**config.mk**
```make
export PLATFORM = asap7
export DESIGN_NAME = uart9_rx
export DESIGN_NICKNAME = d
export VERILOG_FILES = /design/src/rtl/uart9_pkg.sv /design/src/rtl/uart_bit_sampler.sv /design/src/rtl/uart9_rx.sv
export SDC_FILE = /design/constraint.sdc
export NUM_CORES = 1
export LEC_CHECK = 0
export BUFFER_PORTS_ARGS = -buffer_cell BUFx2_ASAP7_75t_R
export CAP_MARGIN = 20
export CORE_MARGIN = 3
export CORE_UTILIZATION = 25
export CORNER = BC
export DETAILED_ROUTE_END_ITERATION = 7
export GPL_ROUTABILITY_DRIVEN = 1
export PLACE_DENSITY = 0.48
export REMOVE_ABC_BUFFERS = 1
export SLEW_MARGIN = 10
export SYNTH_ARGS = -nofsm -noshare
export SYNTH_HDL_FRONTEND = slang
export SYNTH_SLANG_ARGS = --single-unit
```
**constraint.sdc**
```tcl
# times in ps, capacitances in fF
create_clock -name clk -period 280 [get_ports clk]
set_input_delay 56 -clock clk [delete_from_list [all_inputs] [get_ports clk]]
set_output_delay 56 -clock clk [all_outputs]
set_load 1 [all_outputs]
```
**src/rtl/uart9_pkg.sv**
```systemverilog
// Definitions shared by the 9-bit-over-UART receiver and transmitter:
// the FSM state encoding and the baud divisor helper.
package uart9_pkg;

  typedef enum logic [2:0] {
    IDLE,
    START,
    DATA,
    STOP,
    WAIT2
  } state_t;

  // Clocks per bit, integer-truncated.
  function automatic int calc_div(input int clk_hz, input int baud);
    return clk_hz / baud;
  endfunction

endpackage

```
**src/rtl/uart_bit_sampler.sv**
```systemverilog
// Front end of the UART receiver: rx synchroniser, falling-edge detect, baud counter and bit sampling.
// Define UART9_RX_MAJORITY_EN for a 2-of-3 vote around each sample point (needs DIV >= 4).
module uart_bit_sampler #(
  parameter int DIV = 10
) (
  input  logic clk,
  input  logic reset,
  input  logic rx,
  input  logic run,
  input  logic start_phase,
  output logic fall_edge,
  output logic sample_stb,
  output logic sample_val
);

  localparam int HALF = DIV / 2;
`ifdef UART9_RX_MAJORITY_EN
  localparam int EXTRA = 2;
`else
  localparam int EXTRA = 0;
`endif
  localparam int CW = $clog2(DIV + 1);
  localparam logic [CW-1:0] START_LAST = CW'(HALF - 1 + EXTRA);
  localparam logic [CW-1:0] BIT_LAST   = CW'(DIV - 1);

  logic          sync1;
  logic          rxs;
  logic          rxs_d;
  logic [1:0]    live;
  logic [CW-1:0] cnt;
  logic [CW-1:0] last_cnt;

  // NOTE: the synchroniser resets to the idle level (1), so a reset line looks idle, not like a start bit.
  always_ff @(posedge clk or posedge reset) begin
    if (reset) begin
      sync1 <= 1'b1;
      rxs   <= 1'b1;
      rxs_d <= 1'b0;
      live  <= 2'b00;
    end else begin
      sync1 <= rx;
      rxs   <= sync1;
      live  <= {live[0], 1'b1};
      // Only a genuinely observed high can arm the edge detector; a line held low through reset is ignored.
      rxs_d <= rxs & live[1];
    end
  end

  assign fall_edge  = rxs_d & ~rxs;
  assign last_cnt   = start_phase ? START_LAST : BIT_LAST;
  assign sample_stb = run && (cnt == last_cnt);

  // Counter restarts on every strobe, which coincides with each FSM state/bit boundary.
  always_ff @(posedge clk or posedge reset) begin
    if (reset) begin
      cnt <= '0;
    end else if (!run || sample_stb) begin
      cnt <= '0;
    end else begin
      cnt <= cnt + CW'(1);
    end
  end

`ifdef UART9_RX_MAJORITY_EN
  logic s0;
  logic s1;

  always_ff @(posedge clk or posedge reset) begin
    if (reset) begin
      s0 <= 1'b1;
      s1 <= 1'b1;
    end else if (run) begin
      if (cnt == last_cnt - CW'(2)) s0 <= rxs;
      if (cnt == last_cnt - CW'(1)) s1 <= rxs;
    end
  end

  assign sample_val = (s0 & s1) | (s0 & rxs) | (s1 & rxs);
`else
  assign sample_val = rxs;
`endif

endmodule

```
**src/rtl/uart9_rx.sv**
```systemverilog
// 9-bit word receiver: two 8N1 bytes (low byte, then {7'b0, bit8}) reassembled into data9 with a valid strobe.
// Optional UART9_RX_MAJORITY_EN selects majority-vote sampling in uart_bit_sampler.
module uart9_rx
  import uart9_pkg::*;
#(
  parameter int CLK_HZ       = 100_000_000,
  parameter int BAUD         = 9600,
  parameter int TIMEOUT_BITS = 20
) (
  input  logic       clk,
  input  logic       reset,
  input  logic       rx,
  output logic [8:0] data9,
  output logic       valid,
  output logic       frame_err,
  output logic       timeout_err,
  output logic       busy
);

  localparam int DIV     = calc_div(CLK_HZ, BAUD);
  localparam int TO_CLKS = TIMEOUT_BITS * DIV;
  localparam int TW      = $clog2(TO_CLKS + 1);
  localparam logic [TW-1:0] TO_LAST = TW'(TO_CLKS - 1);

  state_t        state;
  logic          byte1;
  logic [2:0]    bit_idx;
  logic [7:0]    shift;
  logic [7:0]    lo;
  logic [TW-1:0] tcnt;
  logic          fall_edge;
  logic          sample_stb;
  logic          sample_val;
  logic          run;

  assign run = (state == START) || (state == DATA) || (state == STOP);

  uart_bit_sampler #(
    .DIV(DIV)
  ) u_sampler (
    .clk        (clk),
    .reset      (reset),
    .rx         (rx),
    .run        (run),
    .start_phase(state == START),
    .fall_edge  (fall_edge),
    .sample_stb (sample_stb),
    .sample_val (sample_val)
  );

  // NOTE: every output is assigned here with <= so strobes and data9 are registered and glitch-free.
  always_ff @(posedge clk or posedge reset) begin
    if (reset) begin
      state       <= IDLE;
      byte1       <= 1'b0;
      bit_idx     <= '0;
      shift       <= '0;
      lo          <= '0;
      tcnt        <= '0;
      data9       <= '0;
      valid       <= 1'b0;
      frame_err   <= 1'b0;
      timeout_err <= 1'b0;
      busy        <= 1'b0;
    end else begin
      valid       <= 1'b0;
      frame_err   <= 1'b0;
      timeout_err <= 1'b0;
      tcnt        <= '0;
      case (state)
        IDLE: begin
          byte1 <= 1'b0;
          if (fall_edge) begin
            state <= START;
            busy  <= 1'b1;
          end
        end
        START: if (sample_stb) begin
          if (!sample_val) begin
            state   <= DATA;
            bit_idx <= '0;
          end else if (byte1) begin
            state <= WAIT2;
          end else begin
            state <= IDLE;
            busy  <= 1'b0;
          end
        end
        DATA: if (sample_stb) begin
          shift[bit_idx] <= sample_val;
          if (bit_idx == 3'd7) state <= STOP;
          else bit_idx <= bit_idx + 3'd1;
        end
        STOP: if (sample_stb) begin
          if (!sample_val) begin
            frame_err <= 1'b1;
            state     <= IDLE;
            busy      <= 1'b0;
          end else if (!byte1) begin
            lo    <= shift;
            byte1 <= 1'b1;
            state <= WAIT2;
          end else begin
            // High byte must be {7'b0, bit8}; anything else poisons the pair.
            if (shift[7:1] == 7'd0) begin
              data9 <= {shift[0], lo};
              valid <= 1'b1;
            end else begin
              frame_err <= 1'b1;
            end
            state <= IDLE;
            busy  <= 1'b0;
          end
        end
        WAIT2: begin
          if (fall_edge) begin
            state <= START;
          end else if (tcnt == TO_LAST) begin
            timeout_err <= 1'b1;
            state       <= IDLE;
            busy        <= 1'b0;
          end else begin
            tcnt <= tcnt + TW'(1);
          end
        end
        default: begin
          state <= IDLE;
          busy  <= 1'b0;
        end
      endcase
    end
  end

endmodule

```
* After elaboration in Yosys (flattened, before gate mapping)
Index checks and enable logic that the tools add are counted.
** Cells by class
- Add/subtract/negate cells :: 3
- $lt $le $gt $ge :: 2
- Equal/unequal tests :: 21
- Multiplexer cells :: 51
- Bitwise operators :: 5
- Reductions and logical operators :: 17
** Operator list (count)
- $mux W18 :: 3
- $mux W3 :: 15
- $mux W14 :: 2
- $mux W1 :: 25
- $add A18 B1 Y18 const B :: 1
- $eq A18 B18 Y1 const B :: 1
- $ne A2 B2 Y1 const B :: 8
- $pmux W3 S5 :: 1
- $add A14 B1 Y14 const B :: 1
- $eq A14 B14 Y1 :: 1
- $reduce_and A5 Y1 :: 2
- $reduce_and A9 Y1 :: 1
- $bwmux W8 :: 1
- $ne A2 B1 Y1 const B :: 4
- $logic_not A7 Y1 :: 1
- $eq A3 B2 Y1 const B :: 2
- $eq A3 B3 Y1 const B :: 2
- $ne A3 B3 Y1 const B :: 2
- $pmux W3 S2 :: 1
- $reduce_and A6 Y1 :: 1
- $pmux W1 S5 :: 1
- $lt A3 B4 Y1 const B :: 1
- $reduce_and A4 Y1 :: 1
- $reduce_bool A2 Y1 :: 2
- 13 further kinds :: 19
** Storage, ports and cells
- Bits in registers :: 73
- Input port bits :: 3
- Output and inout bits :: 13
- Logic and storage cells :: 115

* Longest topological paths before layout
Gate-level depths: netlist of the first run.
- Depth after elaboration :: 6
- Mapped depth :: 9
- Mapped depth without buffers :: 6

* By module
From an unflattened synthesis of the first run, not the netlist that was laid out.
** Second synthesis, totals
- Cell total of the unflattened synthesis :: 376
- Area total of the unflattened synthesis :: 55.127 µm²
** Modules (own cells, without submodules)
- uart9_rx :: times used 1, cells an instance 279, area an instance 40.518 µm²
- uart_bit_sampler :: times used 1, cells an instance 97, area an instance 14.609 µm²

* Worst setup path after synthesis of the first run
Ideal clock, no wire load.
- Kind :: register -> register
- From :: register u_sampler.cnt[0]
- To :: register lo[0]
- Setup time :: 15.2 ps
- Data arrival time :: 236.3 ps
- Data required time :: 264.8 ps
- Slack :: 28.6 ps
- Cell stages (with the launch flop) :: 8
- Buffers on the path :: 1
- Clock period less this slack :: 251.4 ps
- Cells stage by stage :: DFFASRHQNx1 -> OR3x2 -> OR3x2 -> OR5x1 -> BUFx6f -> OR5x2 -> AND2x2 -> AOI21x1
** On the way
- Longest elaborated chain between the ends :: 3
** Ends and longest elaborated chain
- start, declared :: line uart_bit_sampler.sv:30 : logic [CW-1:0] cnt;
- start signal, assigned :: line uart_bit_sampler.sv:60 : cnt <= cnt + CW'(1);
- $eq A14 B14 Y1 :: line uart_bit_sampler.sv:51 : assign sample_stb = run && (cnt == last_cnt);
- $logic_and A1 B1 Y1 :: line uart_bit_sampler.sv:51
- $reduce_and A4 Y1 (no source line)
- end signal, assigned :: line uart9_rx.sv:100 : lo <= shift;
- end, declared :: line uart9_rx.sv:29 : logic [7:0] lo;
Every way passes these cells.
A chain may end at the register's enable or synchronous reset.

* Worst setup path in the final report of the first run
- From :: register u_sampler.cnt[2]
- To :: register data9[8]
** On the way
- Longest elaborated chain between the ends :: 3
** Ends and longest elaborated chain
- $eq A14 B14 Y1 :: line uart_bit_sampler.sv:51
- $logic_and A1 B1 Y1 :: line uart_bit_sampler.sv:51
- $reduce_and A5 Y1 (no source line)
- end signal, assigned :: line uart9_rx.sv:106 : data9 <= {shift[0], lo};
- end, declared :: line uart9_rx.sv:13 : output logic [8:0] data9,
Every way passes these cells.

==> out/summary.log, run 1 <==
qor: status.status finished clean
qor: power.reported_leakage_power 29.0 nW
qor: place.portBuffers 15
qor: die.core 210 sq um
qor: critical_path.r2r_slack 11 ps
qor: global_route.track_usage 0.0285
qor: cells_and_area.drive_above_1_share 0.245
qor: timing.report.final.hold_viol_count 0
qor: clocking.tritoncts built
qor: job.cap_viol_max_count 0
qor: cells_and_area.layout.filler_cells 983
qor: global_route.first_global_vias 3192
qor: die.placement_rows 53
qor: synthesis.synth_top_area_frac 0.509
qor: timing.final_min_period_over_clock_period 0.959
qor: critical_path.crit-reg2reg-launch u_sampler.cnt[2]
qor: hold_path.min_delay_worst_endpoint u_sampler.sync1
qor: timing.max_slew.worst_pin.slew 130 ps
qor: die.number_of_i_o_pins 16
qor: cells_and_area.finish.net_count 467
qor: route.m4_length 60 um
qor: route.wirelength 988 um
qor: critical_path.r2r_cells 6
qor: clocking.cts_resized 0
qor: die.floorplan.die_area 431 sq um
qor: critical_path.crit-reg2reg-capture data9[8]
qor: critical_path.largest_stage_delay_on_the_critical_path 56 ps
qor: route.route.detailed.wl_per_inst 1.72 um
qor: clocking.post-cts-setup-buffers 0
qor: clocking.ctsHoldBuffers 0
qor: place.gp_routability_congestion 0.511
qor: critical_path.critPathMaxFanout 9
qor: timing.fin_skew 3.21 ps
qor: cells_and_area.multi_input_comb_area 23.8 sq um
qor: die.die-height 20.8 um
qor: cells_and_area.flip_flop_and_latch_area 27.7 sq um
qor: synthesis.number_of_warning_messages_in_the_yosys_log 1
qor: timing.final-setup-viol-count 0
qor: critical_path.crit_buf_inv 0
qor: die.die_width 20.8 um
qor: route.drt-pass1-iter-count 2
qor: synthesis.synthesis.area 54.4 sq um
qor: timing.fin_tns_setup 0 ps
qor: timing.timing.slew.headroom 0.593
qor: synthesis.post_synth_num_cell_types 31
qor: hold_path.min_path_type primary input to flip-flop
qor: synthesis.synth_flop_cell DFFASRHQNx1_ASAP7_75t_R
qor: synthesis.yosys_register_bits 73
qor: global_route.grt_pass1_wl 1600 um
qor: place.total_half_perimeter_wirelength_after_legalization_and_detailed_placement 717 um
qor: route.detailedRoute.firstIterationViolations 95
qor: timing.maxSlewViolCount 0
qor: timing.grt_setup_unrepaired false
qor: critical_path.classification_of_the_worst_setup_path flip-flop to flip-flop
qor: timing.clock.fmax 3720 MHz
qor: critical_path.cpLargestDelayFamily simple AND/OR/NAND/NOR gates
qor: clocking.htree_levels 3
qor: route.vias_per_cell 6.22
qor: place.placement.cell_area 61.9 sq um
qor: cells_and_area.final_core_util 0.303
qor: hold_path.whs_path_depth 1
qor: route.num_vias 3575
qor: synthesis.synth.top_cells.by_area DFFASRHQNx1_ASAP7_75t_R (51%), AND2x2_ASAP7_75t_R (5.0%), AND3x1_ASAP7_75t_R (4.8%), NAND2x1_ASAP7_75t_R (4.3%), AOI21x1_ASAP7_75t_R (4.3%)
qor: power.powerDensity 13500 nW/um^2
qor: power.p_total 0.861 mW
qor: clocking.clk_path_buf_depth 2
qor: timing.period_minus_slack 269 ps
qor: critical_path.cpMaxStageDelayCell OR5x1_ASAP7_75t_R
qor: cells_and_area.area.growth.synth_to_final 17.1%
qor: synthesis.post-synth-top-area-cell DFFASRHQNx1_ASAP7_75t_R
qor: critical_path.path_cells OR3x2, OR3x2, OR5x1, OR5x1, AND2x2, AOI21x1
qor: synthesis.synth_sequential_area_ratio 0.509
qor: clocking.worst_setup_hold_path_clk_slew 18 ps
qor: critical_path.timing.critical_path.arrival 303 ps
qor: clocking.cts_buffers 9
qor: route.routed-wl-m3 475 um
qor: synthesis.avgSynthCellArea 0.149 sq um
qor: power.largest_voltage_drop_on_the_vdd_net 3610 uV
qor: synthesis.syn-instance-count 365
qor: global_route.global_route.overflow_total 0
qor: timing.fin_ws 11.4 ps
qor: clocking.cts_root_buf BUFx4_ASAP7_75t_R
qor: hold_path.hold_path.startpoint rx
qor: critical_path.required 314 ps
qor: cells_and_area.diodes 0
qor: critical_path.sort_of_element_at_the_end_of_the_critical_path flip-flop
qor: critical_path.worstSetupStartpointType flip-flop
qor: die.start_util 0.259
qor: route.drc 0
qor: synthesis.proportion_of_register_bits_with_asynchronous_set_or_reset_after_synthesis 1.00
qor: global_route.grt_start_max_net_pins 40
qor: clocking.cts_sinks 73
qor: route.antenna_violating_nets_post_route 0
qor: cells_and_area.layout.cell_area.non_filler 63.7 sq um
qor: route.drt-m2-wl 436 um
qor: clocking.clk_latency 49 ps
qor: place.pre_cts_slack 13.4 ps
cells in the final DEF, fill, tap and decap left out, types with 15 or more instances in the layout:
| master | synthesis | routed |
|---|---|---|
| AND3x1_ASAP7_75t_R | 30 | 30 |
| TIEHIx1_ASAP7_75t_R | 1 | 74 |
| OAI21x1_ASAP7_75t_R | 15 | 15 |
| OR3x1_ASAP7_75t_R | 25 | 25 |
| NAND2x1_ASAP7_75t_R | 27 | 27 |
| DFFASRHQNx1_ASAP7_75t_R | 73 | 73 |
| BUFx2_ASAP7_75t_R | 11 | 15 |
| INVx1_ASAP7_75t_R | 41 | 40 |
| AOI21x1_ASAP7_75t_R | 20 | 20 |
| AND2x2_ASAP7_75t_R | 31 | 31 |
metal layers:
layer | up-vias | track usage | share of wire
M5 | 0 | 0.00659 | 0.015
M1 | 1370 | - | -
M4 | 20 | 0.0128 | 0.061
M2 | 2073 | 0.0658 | 0.44
M6 | 0 | 0 | 0
M3 | 112 | 0.0540 | 0.48
M7 | - | 0 | 0
layout make-up:
type                       instances  share of cell area
clock buffer                      11              0.0217
clock inverter                     5             0.00686
inverter                          41              0.0284
multi-input combinational        236               0.373
sequential                        73               0.434
tap                              106              0.0485
tie                               74              0.0508
timing repair buffer              29              0.0364
sequential cells by signal, summed over array words and instances (netlist names), 2 cells and up:
register        cells
u_sampler.cnt      14
tcnt               18
shift               8
u_sampler.live      2
lo                  8
bit_idx             3
data9               9
state               3
cell usage after synthesis, drive strengths merged (2+ instances only):
cell	n
AOI21	20
BUF	14
AO21	5
OA211	2
AND3	30
AOI22	2
OR5	11
OR3	27
AND4	10
AND2	31
XNOR2	5
NAND2	27
OA21	9
XOR2	4
OAI21	15
OR4	14
OR2	10
INV	41
DFFASRHQN	73
NOR2	9
cell families after synthesis:
logic type      after synthesis  share of synthesized area
compound gates               56                      0.119
other cells                   1                   0.000804
xor+xnor                      9                     0.0265
flops                        73                      0.509
simple gates                171                      0.292
buf+inv                      55                     0.0536
where the power goes:
part           switching (mW)  internal [mW]  total [mW]
registers              0.0193          0.268       0.288
logic                   0.173          0.113       0.287
clock network           0.150          0.136       0.286
metrics by stage:
stage / hold WS, ps / cells
after floorplan: 30.8 / 424
after global placement: 31.0 / 559
after detailed placement: 31.1 / 559
after CTS: 3.09 / 575
after global routing: 2.04 / 575
final: 5.48 / 575
worst max-delay path by stage:
| stage | start | to | slack [ps] | cells after the start |
|---|---|---|---|---|
| finish | u_sampler.cnt[2] | data9[8] | 11 | 6 |
| global placement | u_sampler.cnt[2] | data9[0] | 17 | 6 |
| CTS | u_sampler.cnt[2] | data9[7] | 12 | 6 |
| floorplan | u_sampler.cnt[0] | data9[0] | 22 | 6 |
| detailed placement | u_sampler.cnt[2] | data9[0] | 13 | 6 |
| global route | u_sampler.cnt[2] | data9[7] | 5 | 6 |
(Power assumes the default switching activity.)
==> inputs of run 2 (changes only) <==
--- a/config.mk
+++ b/config.mk
@@ -9,9 +9,9 @@
 export CAP_MARGIN = 20
 export CORE_MARGIN = 3
-export CORE_UTILIZATION = 25
+export CORE_UTILIZATION = 54
 export CORNER = BC
 export DETAILED_ROUTE_END_ITERATION = 7
 export GPL_ROUTABILITY_DRIVEN = 1
-export PLACE_DENSITY = 0.48
+export PLACE_DENSITY = 0.8
 export REMOVE_ABC_BUFFERS = 1
 export SLEW_MARGIN = 10
==> constraint.sdc (replaced) <==
# times in ps, capacitances in fF
create_clock -name clk -period 280 [get_ports clk]
set_input_delay 56 -clock clk [delete_from_list [all_inputs] [get_ports clk]]
set_output_delay 56 -clock clk [all_outputs]
set_load 0.5 [all_outputs]
==> out/summary.log, run 2 (synthesized netlist as in run 1, its figures left out) <==
qor: timing.max_slew.worst_pin.slew 91.3 ps
qor: timing.report.final.hold_viol_count 0
qor: die.start_util 0.560
qor: clocking.ctsHoldBuffers 0
qor: global_route.global_route.peak_usage_layer M3
qor: route.detailedRoute.firstIterationViolations 62
qor: clocking.cts_sinks 73
qor: cells_and_area.diodes 0
qor: timing.period_minus_slack 260 ps
qor: timing.fin_tns_setup 0 ps
qor: critical_path.crit_buf_inv 1
qor: global_route.grt_pass1_wl 1500 um
qor: cells_and_area.largest_register tcnt
qor: power.reported_leakage_power 28.5 nW
qor: place.gp_routability_congestion 0.567
qor: power.p_total 0.826 mW
qor: timing.grt_setup_unrepaired false
qor: critical_path.critPathMaxFanout 9
qor: die.die_width 16.0 um
qor: global_route.global_route.overflow_total 0
qor: critical_path.timing.critical_path.arrival 302 ps
qor: global_route.groute.layer.m3.usage 0.0904
qor: route.vias_per_cell 6.54
qor: place.placement.cell_area 60.8 sq um
qor: timing.clock.fmax 3850 MHz
qor: timing.final-setup-viol-count 0
qor: critical_path.cpMaxStageDelayCell DFFASRHQNx1_ASAP7_75t_R
qor: cells_and_area.layout.cell_area.non_filler 62.3 sq um
qor: job.cap_viol_max_count 0
qor: cells_and_area.layout_top_registers tcnt (18), u_sampler.cnt (14), data9 (9)
qor: critical_path.largest_stage_delay_on_the_critical_path 66 ps
qor: critical_path.worstSetupStartpointType flip-flop
qor: timing.fin_ws 20.3 ps
qor: clocking.cts_buffers 9
qor: clocking.cts_resized 0
qor: timing.fin_skew 4.51 ps
qor: critical_path.cpLargestDelayFamily simple AND/OR/NAND/NOR gates
qor: route.antenna_violating_nets_post_route 0
qor: cells_and_area.flip_flop_count_of_the_largest_register_after_layout 18
qor: route.drt-pass1-iter-count 4
qor: timing.timing.slew.headroom 0.715
qor: die.placement_rows 36
qor: route.wirelength 882 um
qor: route.route.detailed.wl_per_inst 1.64 um
qor: cells_and_area.finish.net_count 465
qor: cells_and_area.area.growth.synth_to_final 14.6%
qor: critical_path.path_cells INVx1, OR3x1, OR5x1, AOI21x1, AND4x1, AOI21x1
qor: power.largest_voltage_drop_on_the_vdd_net 4650 uV
qor: global_route.first_global_vias 3342
qor: cells_and_area.layout.filler_cells 521
qor: global_route.track_usage 0.0424
qor: hold_path.min_path_type primary input to flip-flop
qor: global_route.grt_use_m4 0.0119
qor: global_route.grt_start_max_net_pins 39
qor: clocking.htree_levels 3
qor: clocking.post-cts-setup-buffers 0
qor: die.die-height 16.0 um
qor: critical_path.classification_of_the_worst_setup_path flip-flop to flip-flop
qor: critical_path.sort_of_element_at_the_end_of_the_critical_path flip-flop
qor: route.num_vias 3526
qor: clocking.tritoncts built
qor: place.total_half_perimeter_wirelength_after_legalization_and_detailed_placement 675 um
qor: place.portBuffers 15
qor: place.pre_cts_slack 26.7 ps
qor: clocking.clk_path_buf_depth 2
qor: critical_path.critPathMostFrequentCell AOI21x1_ASAP7_75t_R
qor: die.core 97.1 sq um
qor: die.number_of_i_o_pins 16
qor: timing.maxSlewViolCount 0
qor: route.drc 0
qor: clocking.cts_root_buf BUFx2_ASAP7_75t_R
qor: global_route.grt_use_m2 0.0884
qor: power.powerDensity 13200 nW/um^2
qor: cells_and_area.layout_common_cells TIEHIx1_ASAP7_75t_R (74), DFFASRHQNx1_ASAP7_75t_R (73), INVx1_ASAP7_75t_R (40), AND2x2_ASAP7_75t_R (31), AND3x1_ASAP7_75t_R (30)
qor: cells_and_area.drive_above_1_share 0.242
qor: status.status finished clean
qor: clocking.worst_setup_hold_path_clk_slew 28 ps
qor: clocking.clk_latency 48 ps
qor: die.floorplan.die_area 257 sq um
qor: timing.final_min_period_over_clock_period 0.928
qor: critical_path.required 322 ps
qor: cells_and_area.mostFrequentLayoutCell TIEHIx1_ASAP7_75t_R
run 2: power breakdown:
| group | leakage [nW] | switching (mW) | internal, mW |
|---|---|---|---|
| combinational | 19.9 | 0.167 | 0.117 |
| clock | 1.17 | 0.147 | 0.104 |
| sequential | 7.44 | 0.0229 | 0.268 |
| total | 28.5 | 0.337 | 0.488 |
run 2: routing by layer:
metal,routed length (um),part of all wire,vias up
M5,19,0.022,0
M2,327,0.37,1983
M7,0,0,-
M1,-,-,1366
M6,0,0,0
M4,67,0.076,25
M3,467,0.53,152
run 2: through the flow:
stage / std cells / utilization / hold slack, ps
2_1_floorplan: 424 / - / 30.8
3_3_place_gp: 523 / 0.626 / 30.9
3_5_place_dp: 523 / 0.626 / 31.6
4_1_cts: 539 / 0.642 / 2.82
5_1_grt: 539 / 0.642 / 0.886
6_report: 539 / 0.642 / 4.57
run 2: worst paths after layout:
check | slack (ps) | cells after the start | start | to
min | 5 | 1 | rx | u_sampler.sync1
max reg2reg | 20 | 6 | state[1] | data9[3]
min reg2reg | 29 | 1 | u_sampler.live[0] | u_sampler.live[1]
max in group asynchronous | 194 | 3 | reset | u_sampler.cnt[9]
min in group asynchronous | 19 | 2 | reset | tcnt[2]
max | 20 | 6 | state[1] | data9[3]
run 2: final cells by class:
class | instances | area (sq um) | share of cell area
clock inverters | 5 | 0.437 | 0.00702
clock buffers | 11 | 1.12 | 0.0180
flip-flops and latches | 73 | 27.7 | 0.444
repair buffers | 27 | 2.20 | 0.0353
well taps | 72 | 2.10 | 0.0337
inverters | 41 | 1.81 | 0.0290
tie cells | 74 | 3.24 | 0.0519
multi-input cells | 236 | 23.8 | 0.381
run 2: worst register-to-register path: cells and delay by family (launching register included):
family / cells / stage delay [ps]
flops: 1 / 66
compound gates: 2 / 36
simple gates: 3 / 126
buf+inv: 1 / 27
